===== src/rtl/frame_loader_ctrl_if.sv =====
// Stream bundle carrying frame words into frame_loader_ctrl.
// Handshake: a word moves on a rising edge where s_valid and s_ready are both high; the master holds s_data while s_valid waits.
interface frame_loader_ctrl_if #(
  parameter int W = 32
) ();
  logic [W-1:0] s_data;
  logic         s_valid;
  logic         s_ready;

  modport master (output s_data, output s_valid, input s_ready);
  modport slave  (input s_data, input s_valid, output s_ready);
endinterface


===== src/rtl/frame_loader_ctrl.sv =====
// Frame loader: takes frame words from a valid/ready stream and pulses one FrameStrobe bit per word.
// Define FRAME_LOADER_CHECKSUM_EN to require a trailing checksum word (32-bit running sum) after the last frame.
module frame_loader_ctrl #(
  parameter int MaxFramesPerCol = 20,
  parameter int FrameBitsPerRow = 32,
  parameter int STROBE_CYCLES   = 2
) (
  input  logic                       CLK,
  input  logic                       resetn,
  input  logic                       start,
  input  logic [4:0]                 start_frame,
  input  logic [4:0]                 frame_count,
  input  logic                       abort,
  frame_loader_ctrl_if.slave         stream,
  output logic [FrameBitsPerRow-1:0] FrameData,
  output logic [MaxFramesPerCol-1:0] FrameStrobe,
  output logic                       busy,
  output logic                       done,
  output logic                       error,
  output logic [2:0]                 dbg_state
);

  typedef enum logic [2:0] {
    IDLE   = 3'd0,
    FETCH  = 3'd1,
    SETUP  = 3'd2,
    STROBE = 3'd3,
    HOLD   = 3'd4,
`ifdef FRAME_LOADER_CHECKSUM_EN
    CHECK  = 3'd5,
`endif
    DONE   = 3'd6
  } state_t;

  localparam logic [6:0] MaxFrames  = 7'(MaxFramesPerCol);
  localparam logic [3:0] StrobeLast = 4'(STROBE_CYCLES - 1);

  state_t                       state_q, state_d;
  logic [4:0]                   idx_q, idx_d;
  logic [4:0]                   rem_q, rem_d;
  logic [3:0]                   cnt_q, cnt_d;
  logic [FrameBitsPerRow-1:0]   data_q, data_d;
  logic [MaxFramesPerCol-1:0]   strobe_q, strobe_d;
  logic                         error_q, error_d;
`ifdef FRAME_LOADER_CHECKSUM_EN
  logic [31:0]                  sum_q, sum_d;
`endif

  logic [5:0] end_frame;
  logic       range_bad;
  logic       ready;
  logic       accept;

  // 6-bit sum so start_frame+frame_count can never wrap below the limit
  assign end_frame = {1'b0, start_frame} + {1'b0, frame_count};
  assign range_bad = {1'b0, end_frame} > MaxFrames;

`ifdef FRAME_LOADER_CHECKSUM_EN
  assign ready = ((state_q == FETCH) || (state_q == CHECK)) && !abort;
`else
  assign ready = (state_q == FETCH) && !abort;
`endif
  assign accept         = ready && stream.s_valid;
  assign stream.s_ready = ready;

  always_comb begin
    state_d  = state_q;
    idx_d    = idx_q;
    rem_d    = rem_q;
    cnt_d    = cnt_q;
    data_d   = data_q;
    error_d  = error_q;
    strobe_d = '0;
`ifdef FRAME_LOADER_CHECKSUM_EN
    sum_d    = sum_q;
`endif

    case (state_q)
      IDLE: begin
        if (start) begin
          idx_d   = start_frame;
          rem_d   = frame_count;
          error_d = 1'b0;
`ifdef FRAME_LOADER_CHECKSUM_EN
          sum_d   = '0;
`endif
          if (frame_count == 5'd0) begin
            state_d = DONE;
          end else if (range_bad) begin
            error_d = 1'b1;
            state_d = DONE;
          end else begin
            state_d = FETCH;
          end
        end
      end
      FETCH: begin
        if (accept) begin
          data_d  = stream.s_data;
`ifdef FRAME_LOADER_CHECKSUM_EN
          sum_d   = sum_q + 32'(stream.s_data);
`endif
          state_d = SETUP;
        end
      end
      SETUP: begin
        cnt_d   = '0;
        state_d = STROBE;
      end
      STROBE: begin
        if (cnt_q == StrobeLast) state_d = HOLD;
        else                     cnt_d   = cnt_q + 4'd1;
      end
      HOLD: begin
        idx_d = idx_q + 5'd1;
        rem_d = rem_q - 5'd1;
        if (rem_q == 5'd1) begin
`ifdef FRAME_LOADER_CHECKSUM_EN
          state_d = CHECK;
`else
          state_d = DONE;
`endif
        end else begin
          state_d = FETCH;
        end
      end
`ifdef FRAME_LOADER_CHECKSUM_EN
      CHECK: begin
        if (accept) begin
          if (32'(stream.s_data) != sum_q) error_d = 1'b1;
          state_d = DONE;
        end
      end
`endif
      DONE:    state_d = IDLE;
      default: state_d = IDLE;
    endcase

    // Abort wins over everything; DONE still falls through to IDLE so done stays a single pulse.
    if (abort && (state_q != IDLE)) begin
      error_d = 1'b1;
      if (state_q != DONE) state_d = DONE;
    end

    // Strobe is registered from the next state so the latch enables come straight off flops.
    if (state_d == STROBE) begin
      for (int i = 0; i < MaxFramesPerCol; i++) strobe_d[i] = (idx_d == 5'(i));
    end
  end

  always_ff @(posedge CLK) begin
    if (!resetn) begin
      state_q  <= IDLE;
      idx_q    <= '0;
      rem_q    <= '0;
      cnt_q    <= '0;
      data_q   <= '0;
      strobe_q <= '0;
      error_q  <= 1'b0;
`ifdef FRAME_LOADER_CHECKSUM_EN
      sum_q    <= '0;
`endif
    end else begin
      state_q  <= state_d;
      idx_q    <= idx_d;
      rem_q    <= rem_d;
      cnt_q    <= cnt_d;
      data_q   <= data_d;
      strobe_q <= strobe_d;
      error_q  <= error_d;
`ifdef FRAME_LOADER_CHECKSUM_EN
      sum_q    <= sum_d;
`endif
    end
  end

  assign FrameData   = data_q;
  assign FrameStrobe = strobe_q;
  assign busy        = (state_q != IDLE);
  assign done        = (state_q == DONE);
  assign error       = error_q;
  assign dbg_state   = state_q;

endmodule


===== src/flat_wrapper.sv =====
// flat-port wrapper written by rule: the top's interface ports become plain ports
module frame_loader_ctrl_flat 
#(
  parameter int MaxFramesPerCol = 20,
  parameter int FrameBitsPerRow = 32,
  parameter int STROBE_CYCLES   = 2
)
  (CLK, resetn, start, start_frame, frame_count, abort, FrameData, FrameStrobe, busy, done, error, dbg_state, stream_s_data, stream_s_valid, stream_s_ready);
  frame_loader_ctrl_if #(.W((32))) stream_i ();
  input  logic CLK;
  input  logic resetn;
  input  logic start;
  input  logic [4:0] start_frame;
  input  logic [4:0] frame_count;
  input  logic abort;
  output logic [FrameBitsPerRow-1:0] FrameData;
  output logic [MaxFramesPerCol-1:0] FrameStrobe;
  output logic busy;
  output logic done;
  output logic error;
  output logic [2:0] dbg_state;
  input wire logic [$bits(stream_i.s_data)-1:0] stream_s_data;
  input wire logic [$bits(stream_i.s_valid)-1:0] stream_s_valid;
  output wire logic [$bits(stream_i.s_ready)-1:0] stream_s_ready;
  assign stream_i.s_data = stream_s_data;
  assign stream_i.s_valid = stream_s_valid;
  assign stream_s_ready = stream_i.s_ready;
  frame_loader_ctrl #(.MaxFramesPerCol(MaxFramesPerCol), .FrameBitsPerRow(FrameBitsPerRow), .STROBE_CYCLES(STROBE_CYCLES)) u_core (.CLK(CLK), .resetn(resetn), .start(start), .start_frame(start_frame), .frame_count(frame_count), .abort(abort), .stream(stream_i), .FrameData(FrameData), .FrameStrobe(FrameStrobe), .busy(busy), .done(done), .error(error), .dbg_state(dbg_state));
endmodule

===== config.mk =====
export PLATFORM = ihp-sg13g2
export DESIGN_NAME = frame_loader_ctrl_flat
export DESIGN_NICKNAME = d
export VERILOG_FILES = /design/src/rtl/frame_loader_ctrl_if.sv /design/src/rtl/frame_loader_ctrl.sv /design/src/flat_wrapper.sv
export SDC_FILE = /design/constraint.sdc
export NUM_CORES = 1
export LEC_CHECK = 0
export BUFFER_PORTS_ARGS = -buffer_cell sg13g2_buf_2
export CELL_PAD_IN_SITES_DETAIL_PLACEMENT = 1
export CELL_PAD_IN_SITES_GLOBAL_PLACEMENT = 2
export CORE_MARGIN = 20
export CORE_UTILIZATION = 31
export DETAILED_ROUTE_END_ITERATION = 10
export PLACE_DENSITY = 0.8
export RECOVER_POWER = 25
export SKIP_CTS_REPAIR_TIMING = 1
export SLEW_MARGIN = 0
export SYNTH_ARGS = -nofsm -noshare
export SYNTH_HDL_FRONTEND = slang
export SYNTH_SLANG_ARGS = --single-unit

===== constraint.sdc =====
create_clock -name CLK -period 1.2 [get_ports CLK]
set_clock_uncertainty 0.05 [all_clocks]
set_input_delay 0.12 -clock CLK [delete_from_list [all_inputs] [get_ports CLK]]
set_output_delay 0.12 -clock CLK [all_outputs]
set_load 0.005 [all_outputs]

# Yosys cells after proc, flatten, opt, wreduce, memory -nomap -nowiden
# Index checks and enable logic that the tools add are counted.
dict set report totals {
  regBits 70
}
dict set report classes {
  add_sub_neg 4
  magnitude_cmp 1
  eq_ne 30
  muxes 20
  reduce_logical 17
}
# op n
set ops {}
lappend ops {{5-bit by 4-bit equality test with 1-bit output, second input constant} 8}
lappend ops {{3-bit two-way mux} 8}
lappend ops {{5-bit by 3-bit equality test with 1-bit output, second input constant} 4}
lappend ops {{5-bit equality test, second input constant} 4}
lappend ops {{5-bit one-hot mux with 2 select lines} 2}
lappend ops {{3-bit one-hot mux with 5 select lines} 1}
lappend ops {{5-bit by 1-bit equality test with 1-bit output, second input constant} 2}
lappend ops {{5-bit by 2-bit equality test with 1-bit output, second input constant} 2}
lappend ops {{5-bit zero test} 2}
lappend ops {{5-bit two-way mux} 2}
lappend ops {{2-bit AND reduction} 5}
lappend ops {{3-bit by 2-bit equality test with 1-bit output, second input constant} 3}
lappend ops {{4-bit one-hot mux with 2 select lines} 1}
lappend ops {{2-bit nonzero test} 4}
lappend ops {{5-bit by 5-bit adder with 6-bit output} 1}
lappend ops {{3-bit equality test, second input constant} 2}
lappend ops {{6-bit by 5-bit > comparator with 1-bit output, second input constant} 1}
lappend ops {{5-bit by 1-bit adder with 5-bit output, second input constant} 1}
lappend ops {{1-bit two-way mux} 5}
lappend ops {{5-bit by 1-bit subtractor with 5-bit output, second input constant} 1}
lappend ops {{4-bit by 1-bit adder with 4-bit output, second input constant} 1}
lappend ops {{4-bit by 1-bit equality test with 1-bit output, second input constant} 1}
lappend ops {{4-bit two-way mux} 1}
lappend ops {{2-bit != test, second input constant} 2}
lappend ops {{other kinds (6)} 8}

# Depth between registers and ports, before layout
# Gate-level depths: netlist (run 1).
dict set report depth {
  ltp_word 10
  depth_mapped 7
  mapped_depth_nobuf 6
}

# Least setup slack after synthesis (run 1)
# No wires, ideal clock.
dict set report synth_timing {
  kind {register to register}
  start {register u_core.state_q[1], in the netlist u_core.dbg_state[1]}
  end {register u_core.strobe_q[12], in the netlist u_core.FrameStrobe[12]}
  arrival_ns 1.010
  required_time_ns 1.026
  slack_ns 0.016
  path_stages_with_launch 8
  path_buffers 1
  synth_period_minus_slack_ns 1.184
  path_cell_list {dfrbpq_1 -> or2_2 -> buf_8 -> o21ai_1 -> a21o_1 -> nor3_1 -> nand2_1 -> nor2_1}
}
dict set report synth_between {
  elab_chain_len 9
}
# item line_no
set synth_lines {}
lappend synth_lines {{start, declared} frame_loader_ctrl.sv:38} ;# state_t state_q, state_d;
lappend synth_lines {{start signal, assigned} frame_loader_ctrl.sv:164} ;# state_q <= state_d;
lappend synth_lines {{3-bit by 1-bit equality test with 1-bit output} {frame_loader_ctrl.sv:61, frame_loader_ctrl.sv:78}}
lappend synth_lines {{1-bit logical AND} frame_loader_ctrl.sv:61} ;# assign ready = (state_q == FETCH) && !abort;
lappend synth_lines {{1-bit logical AND} frame_loader_ctrl.sv:63} ;# assign accept = ready && stream.s_valid;
lappend synth_lines {{3-bit two-way mux} frame_loader_ctrl.sv:98} ;# if (accept) begin
lappend synth_lines {{3-bit one-hot mux with 5 select lines} frame_loader_ctrl.sv:78} ;# case (state_q)
lappend synth_lines {{3-bit two-way mux} frame_loader_ctrl.sv:142} ;# if (state_q != DONE) state_d = DONE;
lappend synth_lines {{3-bit two-way mux} frame_loader_ctrl.sv:140} ;# if (abort && (state_q != IDLE)) begin
lappend synth_lines {{3-bit by 2-bit equality test with 1-bit output} frame_loader_ctrl.sv:146} ;# if (state_d == STROBE) begin
lappend synth_lines {{2-bit AND reduction (no source line)} --}
lappend synth_lines {{end signal, assigned} frame_loader_ctrl.sv:169} ;# strobe_q <= strobe_d;
lappend synth_lines {{end, declared} frame_loader_ctrl.sv:43} ;# logic [MaxFramesPerCol-1:0] strobe_q, strobe_d;
# Several ways; a longest one is shown, not always the timed one.
# A chain may end at the register's enable or synchronous reset.

# Worst setup path after layout (run 1)
dict set report layout_timing {
  start {register u_core.state_q[0], in the netlist u_core.dbg_state[0]}
  end {register u_core.strobe_q[12], in the netlist u_core.FrameStrobe[12]}
}
# Same word-level chain as after synthesis.

==> results of run 1 <==
==> sequential cells by signal (all words and copies together) (netlist names) <==
register,cells
u_core.FrameData,32
u_core.FrameStrobe,20
u_core.idx_q,5
u_core.rem_q,5
u_core.cnt_q,4
u_core.dbg_state,3
u_core.error,1
==> final cells by class <==
class,count,area share (%)
Sequential cell,70,37.0
Multi-Input combinational cell,258,30.0
Timing Repair Buffer,193,18.2
Inverter,12,0.742
Clock inverter,10,0.586
Clock buffer,17,8.06
Tie cell,70,5.47
==> how the worst max path moves through the flow <==
stage / to / start / slack, ns / cells past startpoint
after floorplan: u_core.FrameStrobe[12] / u_core.dbg_state[1] / 0.02 / 7
after global placement: u_core.dbg_state[0] / u_core.dbg_state[0] / -0.12 / 6
after detailed placement: u_core.dbg_state[0] / u_core.dbg_state[0] / -0.1 / 6
after CTS: busy / u_core.dbg_state[0] / -0.15 / 6
after global routing: u_core.FrameStrobe[12] / u_core.dbg_state[0] / -0.21 / 8
final: u_core.FrameStrobe[12] / u_core.dbg_state[0] / -0.09 / 8
==> placed cells by master, fill, tap and decap left out, types with 7 or more instances in the layout <==
cell type	count
mux2_1	33
buf_2	92
nand2_2	7
dfrbpq_1	67
nor2_1	33
buf_16	16
o21ai_1	25
nor2_2	12
and2_1	34
nand2b_1	7
buf_4	7
nand3_1	12
a21oi_1	18
inv_1	20
tiehi	70
a21o_1	10
nand2_1	16
buf_1	89
==> stage by stage <==
stage / cell area (um2) / utilization [%] / setup TNS, ns / hold WS [ns] / worst slack (ns)
CTS: 9080 / 45.4 / -3.95 / -0.0408 / -0.153
global placement: 8280 / 41.4 / -3.61 / 0.269 / -0.122
detailed placement: 8280 / 41.4 / -3.29 / 0.275 / -0.0956
global route: 9290 / 46.4 / -2.86 / 0.000258 / -0.206
floorplan: 6900 / - / 0 / 0.179 / 0.0158
finish: 9290 / 46.4 / -0.839 / 0.00919 / -0.0928
==> tightest hold or removal path: cells and delay by family <==
| family | cells | cell delay [ns] |
|---|---|---|
| AO/OA/AOI/OAI | 1 | 0.05 |
| AND/OR/NAND/NOR | 1 | 0.05 |
| buffers and inverters | 1 | 0.08 |
==> where the power goes <==
group          total (W)  internal, W  switching [W]
registers        0.00368      0.00353       0.000149
clock network    0.00289      0.00202       0.000869
logic            0.00220      0.00105        0.00115
total            0.00876      0.00659        0.00217
==> kinds of logic (layout without fill, tap and decap cells) <==
kind of cell    count (synthesis)  count (layout)
compound gates                 67              67
buf+inv                        25             232
flops                          70              70
mux                            33              33
other cells                     1              70
simple gates                  158             158
==> per-layer routing <==
metal   share of wire (%)  track usage [%]  up-vias  wire length, um
Metal5               0.21                0        -               33
Metal2                 56             16.3     1457             8960
Metal3                 43             9.63       33             6850
Metal4                1.1                0        2              183
Metal1                  -                -     1761                -
==> flow_summary.yaml, run 1 <==
logic_synthesis:
  ys.flop_type: "dfrbpq_1"
  post-synth-top-count-cell: "dfrbpq_1"
  synth_cells: 354
  syn_area_mm2: 0.00640
  synth_common_cells: "dfrbpq_1, nor2_1, and2_1, mux2_1, o21ai_1"
  yosys.area_share.simple_pct: 22.0
  ys_warn_count: 1
  synth_comb_area_leader: "simple AND/OR/NAND/NOR gates"
  synth_xor_area_share_pct: 0
  synth-compound-area-share_pct: 10.8
  synth.yosys.seq_area_share_pct: 53.6
  synth.area.top_cells: "dfrbpq_1, mux2_1, nor2_1"
  synth.area.mux_share_pct: 9.36
  synth_largest_area_cell: "dfrbpq_1"
  synth.top_cell.area_share_pct: 53.6
  synth-seq-cells: 70
  syn_avg_cell_area_um2: 18.1
  ys_types: 34
worst_hold_path:
  min_from: "resetn"
  hold_path_depth: 3
  hold_path_end: "u_core.dbg_state[0]"
  holdCritPathClass: "in2reg"
routing:
  routedWlPerCell_um: 25.4
  vias: 3253
  routed_wl_um: 16000
  drt-initial-drc-count: 134
  antenna_left: 0
  avgViaCountPerCell: 5.16
  drc_errors: 0
  firstDrtPassIters: 4
floorplanning:
  die_w_um: 184
  rows: 37
  initial_core_util_pct: 32.0
  core_area_mm2: 0.0200
  pin_count: 106
  design.die.area_mm2: 0.0337
  fp.dieH_um: 184
  nWellTaps: 0
clock_tree:
  worstSkewPairLatency_ns: 0.29
  clk_pin_slew_worst_paths_ns: 0.03
  root_buffer: "buf_8"
  cts_tree: "done"
  cts_sinks: 70
  cts_buffers: 17
  h-tree-depth: 4
  cts_buffer_depth: 2
timing:
  rsz0062_at_grt: "yes"
  setup_violations: 18
  slew_headroom_pct: 89.5
  clock.fmax_mhz: 774
  finalCritPeriodShare_pct: 108
  setup_slack_ns: -0.0928
  drv_fanout: 1
  tightest_slew_ns: 0.265
  drv_slew: 0
  post-route-min-period_ns: 1.29
  hold_violations: 0
worst_setup_path:
  crit_required_ns: 1.32
  crit_chain: "or2_2, buf_8, o21ai_1, nand2_1, a221oi_1, buf_2, nand2_2, nor2_1"
  path_max_fanout: 6
  critPathSlowestCell: "dfrbpq_2"
  cp-start-kind: "flip-flop"
  critical-path-top-delay-family: "simple AND/OR/NAND/NOR gates"
  critical_path_buf_inv_count: 2
  slowest_delay_ns: 0.22
  reg2reg_to: "u_core.FrameStrobe[12]"
  rrSetupSlack_ns: -0.09
  r2r_cells: 8
  critical_path_class: "reg2reg"
  end_kind: "flip-flop"
  reg2reg_from: "u_core.dbg_state[0]"
  cp.arrival_ns: 1.41
power:
  finalPower_w: 0.00876
  ir_worst_vdd_mv: 12.0
  p_leak_nw: 660
  cellPowerDensity_mw_per_mm2: 943
place:
  io_buffers: 105
  gp_congestion: 0.532
  dp_hpwl_um: 12500
  numPlacedInstances: 588
layout:
  diodes: 0
  fill_cells: 1431
  multi_input_area_mm2: 0.00278
  seq_area_mm2: 0.00343
  syn_to_final_growth_pct: 45.2
  num-nets-final: 669
  drive_above_1_share_pct: 24.6
  layout.cells.non_filler: 630
global_routing:
  grtUsageTotal_pct: 6.29
  grt.overflow.total: 0
  grt_first_pass_wirelength_um: 23900
  antenna_found_initial: 0
  grt_max_degree: 17
  grt_pass1_vias: 3498
outcome:
  status: "finished with violations"
  violations: "max-fanout violations, negative setup slack"
run:
  maxCapViolations: 0
No activity file was read; power rests on OpenSTA's default activity.
==> run 2, diff against run 1 <==
- CORE_MARGIN: 20 -> unset
- CTS_BUF_LIST: unset -> sg13g2_buf_16
==> run 2 against run 1 <==
The run still ends with max-fanout violations, negative setup slack unresolved. Worst setup slack better by 0.019 ns. Core utilization up 0.95 points. Sequential cell count did not move. Die area decreased by 5.4%. Clock power about the same. Sequential share of layout area down 0.70 points. Final area up 2.1%. Register-to-register slack improved by 0.02 ns. First-iteration DRC count rose by 11%. Non-clock buffer count up 9. Critical path type unchanged. Critical endpoint is now u_core.FrameStrobe[9]. Largest power group unchanged. Highest routed layer is now Metal4.
==> flow_summary.yaml, run 2 (same netlist as run 1, synthesis figures left out) <==
timing:
  hold_violations: 0
  setup_violations: 19
  drv_slew: 0
  finalCritPeriodShare_pct: 106
  holdWs_ns: 0.114
  rsz0062_at_grt: "yes"
  setup_slack_ns: -0.0734
  post-route-min-period_ns: 1.27
  drv_fanout: 1
  clock.fmax_mhz: 785
  tightest_slew_ns: 0.245
  slew_headroom_pct: 90.2
routing:
  wl_metal3_um: 6670
  avgViaCountPerCell: 5.10
  vias: 3260
  drt-initial-drc-count: 149
  firstDrtPassIters: 4
  routedWlPerCell_um: 25.3
  routed_wl_um: 16200
  antenna_left: 0
  metal2Wirelength_um: 9350
  drc_errors: 0
  route.metal4.wl_um: 137
worst_setup_path:
  critical_path_class: "reg2reg"
  critical-path-top-delay-family: "simple AND/OR/NAND/NOR gates"
  critical_path_buf_inv_count: 3
  path_max_fanout: 5
  cp-start-kind: "flip-flop"
  cp.arrival_ns: 1.31
  rrSetupSlack_ns: -0.07
  cp.depth: 8
  crit_chain: "or2_2, buf_1, buf_1, a22oi_1, o21ai_1, buf_1, or2_2, nor2_1"
  slowest_delay_ns: 0.19
  reg2reg_from: "u_core.dbg_state[0]"
  end_kind: "flip-flop"
  cpMostUsedCell: "buf_1"
  crit_required_ns: 1.24
  critPathSlowestCell: "dfrbpq_2"
  reg2reg_to: "u_core.FrameStrobe[9]"
  r2r_cells: 8
global_routing:
  grt_pass1_vias: 3544
  grt_max_degree: 17
  antenna_found_initial: 0
  grt_first_pass_wirelength_um: 24500
  grt.overflow.total: 0
  grtUsageTotal_pct: 6.82
floorplanning:
  fp.dieH_um: 179
  pin_count: 106
  core_area_mm2: 0.0200
  initial_core_util_pct: 32.0
  nWellTaps: 0
  die_w_um: 179
  design.die.area_mm2: 0.0319
  rows: 37
power:
  cellPowerDensity_mw_per_mm2: 930
  ir_worst_vdd_mv: 17.3
  p_leak_nw: 659
  finalPower_w: 0.00882
layout:
  diodes: 0
  largest_reg_flops: 32
  syn_to_final_growth_pct: 48.2
  fill_cells: 1395
  num-nets-final: 678
  final_area_mm2: 0.00948
  mostFrequentLayoutCells: "buf_2, buf_1, tiehi"
  layout_commonest_cell: "buf_2"
  drive_above_1_share_pct: 25.7
  layout.cells.non_filler: 639
place:
  dp_hpwl_um: 12400
  gp_congestion: 0.496
  numPlacedInstances: 596
  io_buffers: 105
  pre_cts_ws_ns: -0.122
  dpl_cell_area_mm2: 0.00836
run:
  maxCapViolations: 0
clock_tree:
  cts_buffer_depth: 2
  cts_buffers: 17
  worstSkewPairLatency_ns: 0.21
  cts_sinks: 70
  clk_pin_slew_worst_paths_ns: 0.03
  cts_tree: "done"
  h-tree-depth: 4
  root_buffer: "buf_16"
outcome:
  violations: "max-fanout violations, negative setup slack"
  status: "finished with violations"
worst_hold_path:
  holdCritPathClass: "in2reg"
  min_from: "frame_count[4]"
  hold_path_end: "u_core.rem_q[4]"
  hold_path_depth: 3
## run 2: worst max path at each step
stage                             start                endpoint  slack, ns
finish              u_core.dbg_state[0]   u_core.FrameStrobe[9]      -0.07
global route        u_core.dbg_state[0]   u_core.FrameStrobe[6]      -0.12
CTS                 u_core.dbg_state[1]  u_core.FrameStrobe[13]      -0.14
detailed placement  u_core.dbg_state[1]   u_core.FrameStrobe[0]      -0.12
global placement    u_core.dbg_state[1]  u_core.FrameStrobe[15]      -0.05
floorplan           u_core.dbg_state[1]  u_core.FrameStrobe[12]       0.02
## run 2: worst reg2reg max path, delay by kind of cell, from the launching register on
| kind | cells | stage delay (ns) |
|---|---|---|
| AOI/OAI and AO/OA | 2 | 0.22 |
| buffers and inverters | 3 | 0.27 |
| DFF | 1 | 0.19 |
| and+or+nand+nor | 3 | 0.43 |
## run 2: power breakdown
| part | total (W) | switching (W) | internal, W |
|---|---|---|---|
| registers | 0.00368 | 0.000147 | 0.00354 |
| logic | 0.00223 | 0.00116 | 0.00106 |
| clock network | 0.00291 | 0.000846 | 0.00206 |
## run 2: layout make-up
type | count | area, um2 | area share [%]
inverters | 12 | 68.9 | 0.727
tie cells | 70 | 508 | 5.36
repair buffers | 202 | 1860 | 19.6
flip-flops and latches | 70 | 3440 | 36.3
clock buffers | 17 | 771 | 8.13
clock inverters | 10 | 54.4 | 0.574
multi-input cells | 258 | 2790 | 29.4
## run 2: per-layer routing
| metal | vias to the layer above | global-route usage, % | share of wire (%) |
|---|---|---|---|
| Metal5 | - | 0 | 0 |
| Metal4 | 0 | 0 | 0.85 |
| Metal3 | 26 | 10.4 | 41 |
| Metal2 | 1454 | 17.7 | 58 |
| Metal1 | 1780 | - | - |
## run 2: through the flow
step           util (%)  TNS [ns]
2_1_floorplan         -         0
3_3_place_gp       41.8    -0.545
3_5_place_dp       41.8     -2.82
4_1_cts            45.9     -3.09
5_1_grt            47.4     -2.03
6_report           47.4    -0.756
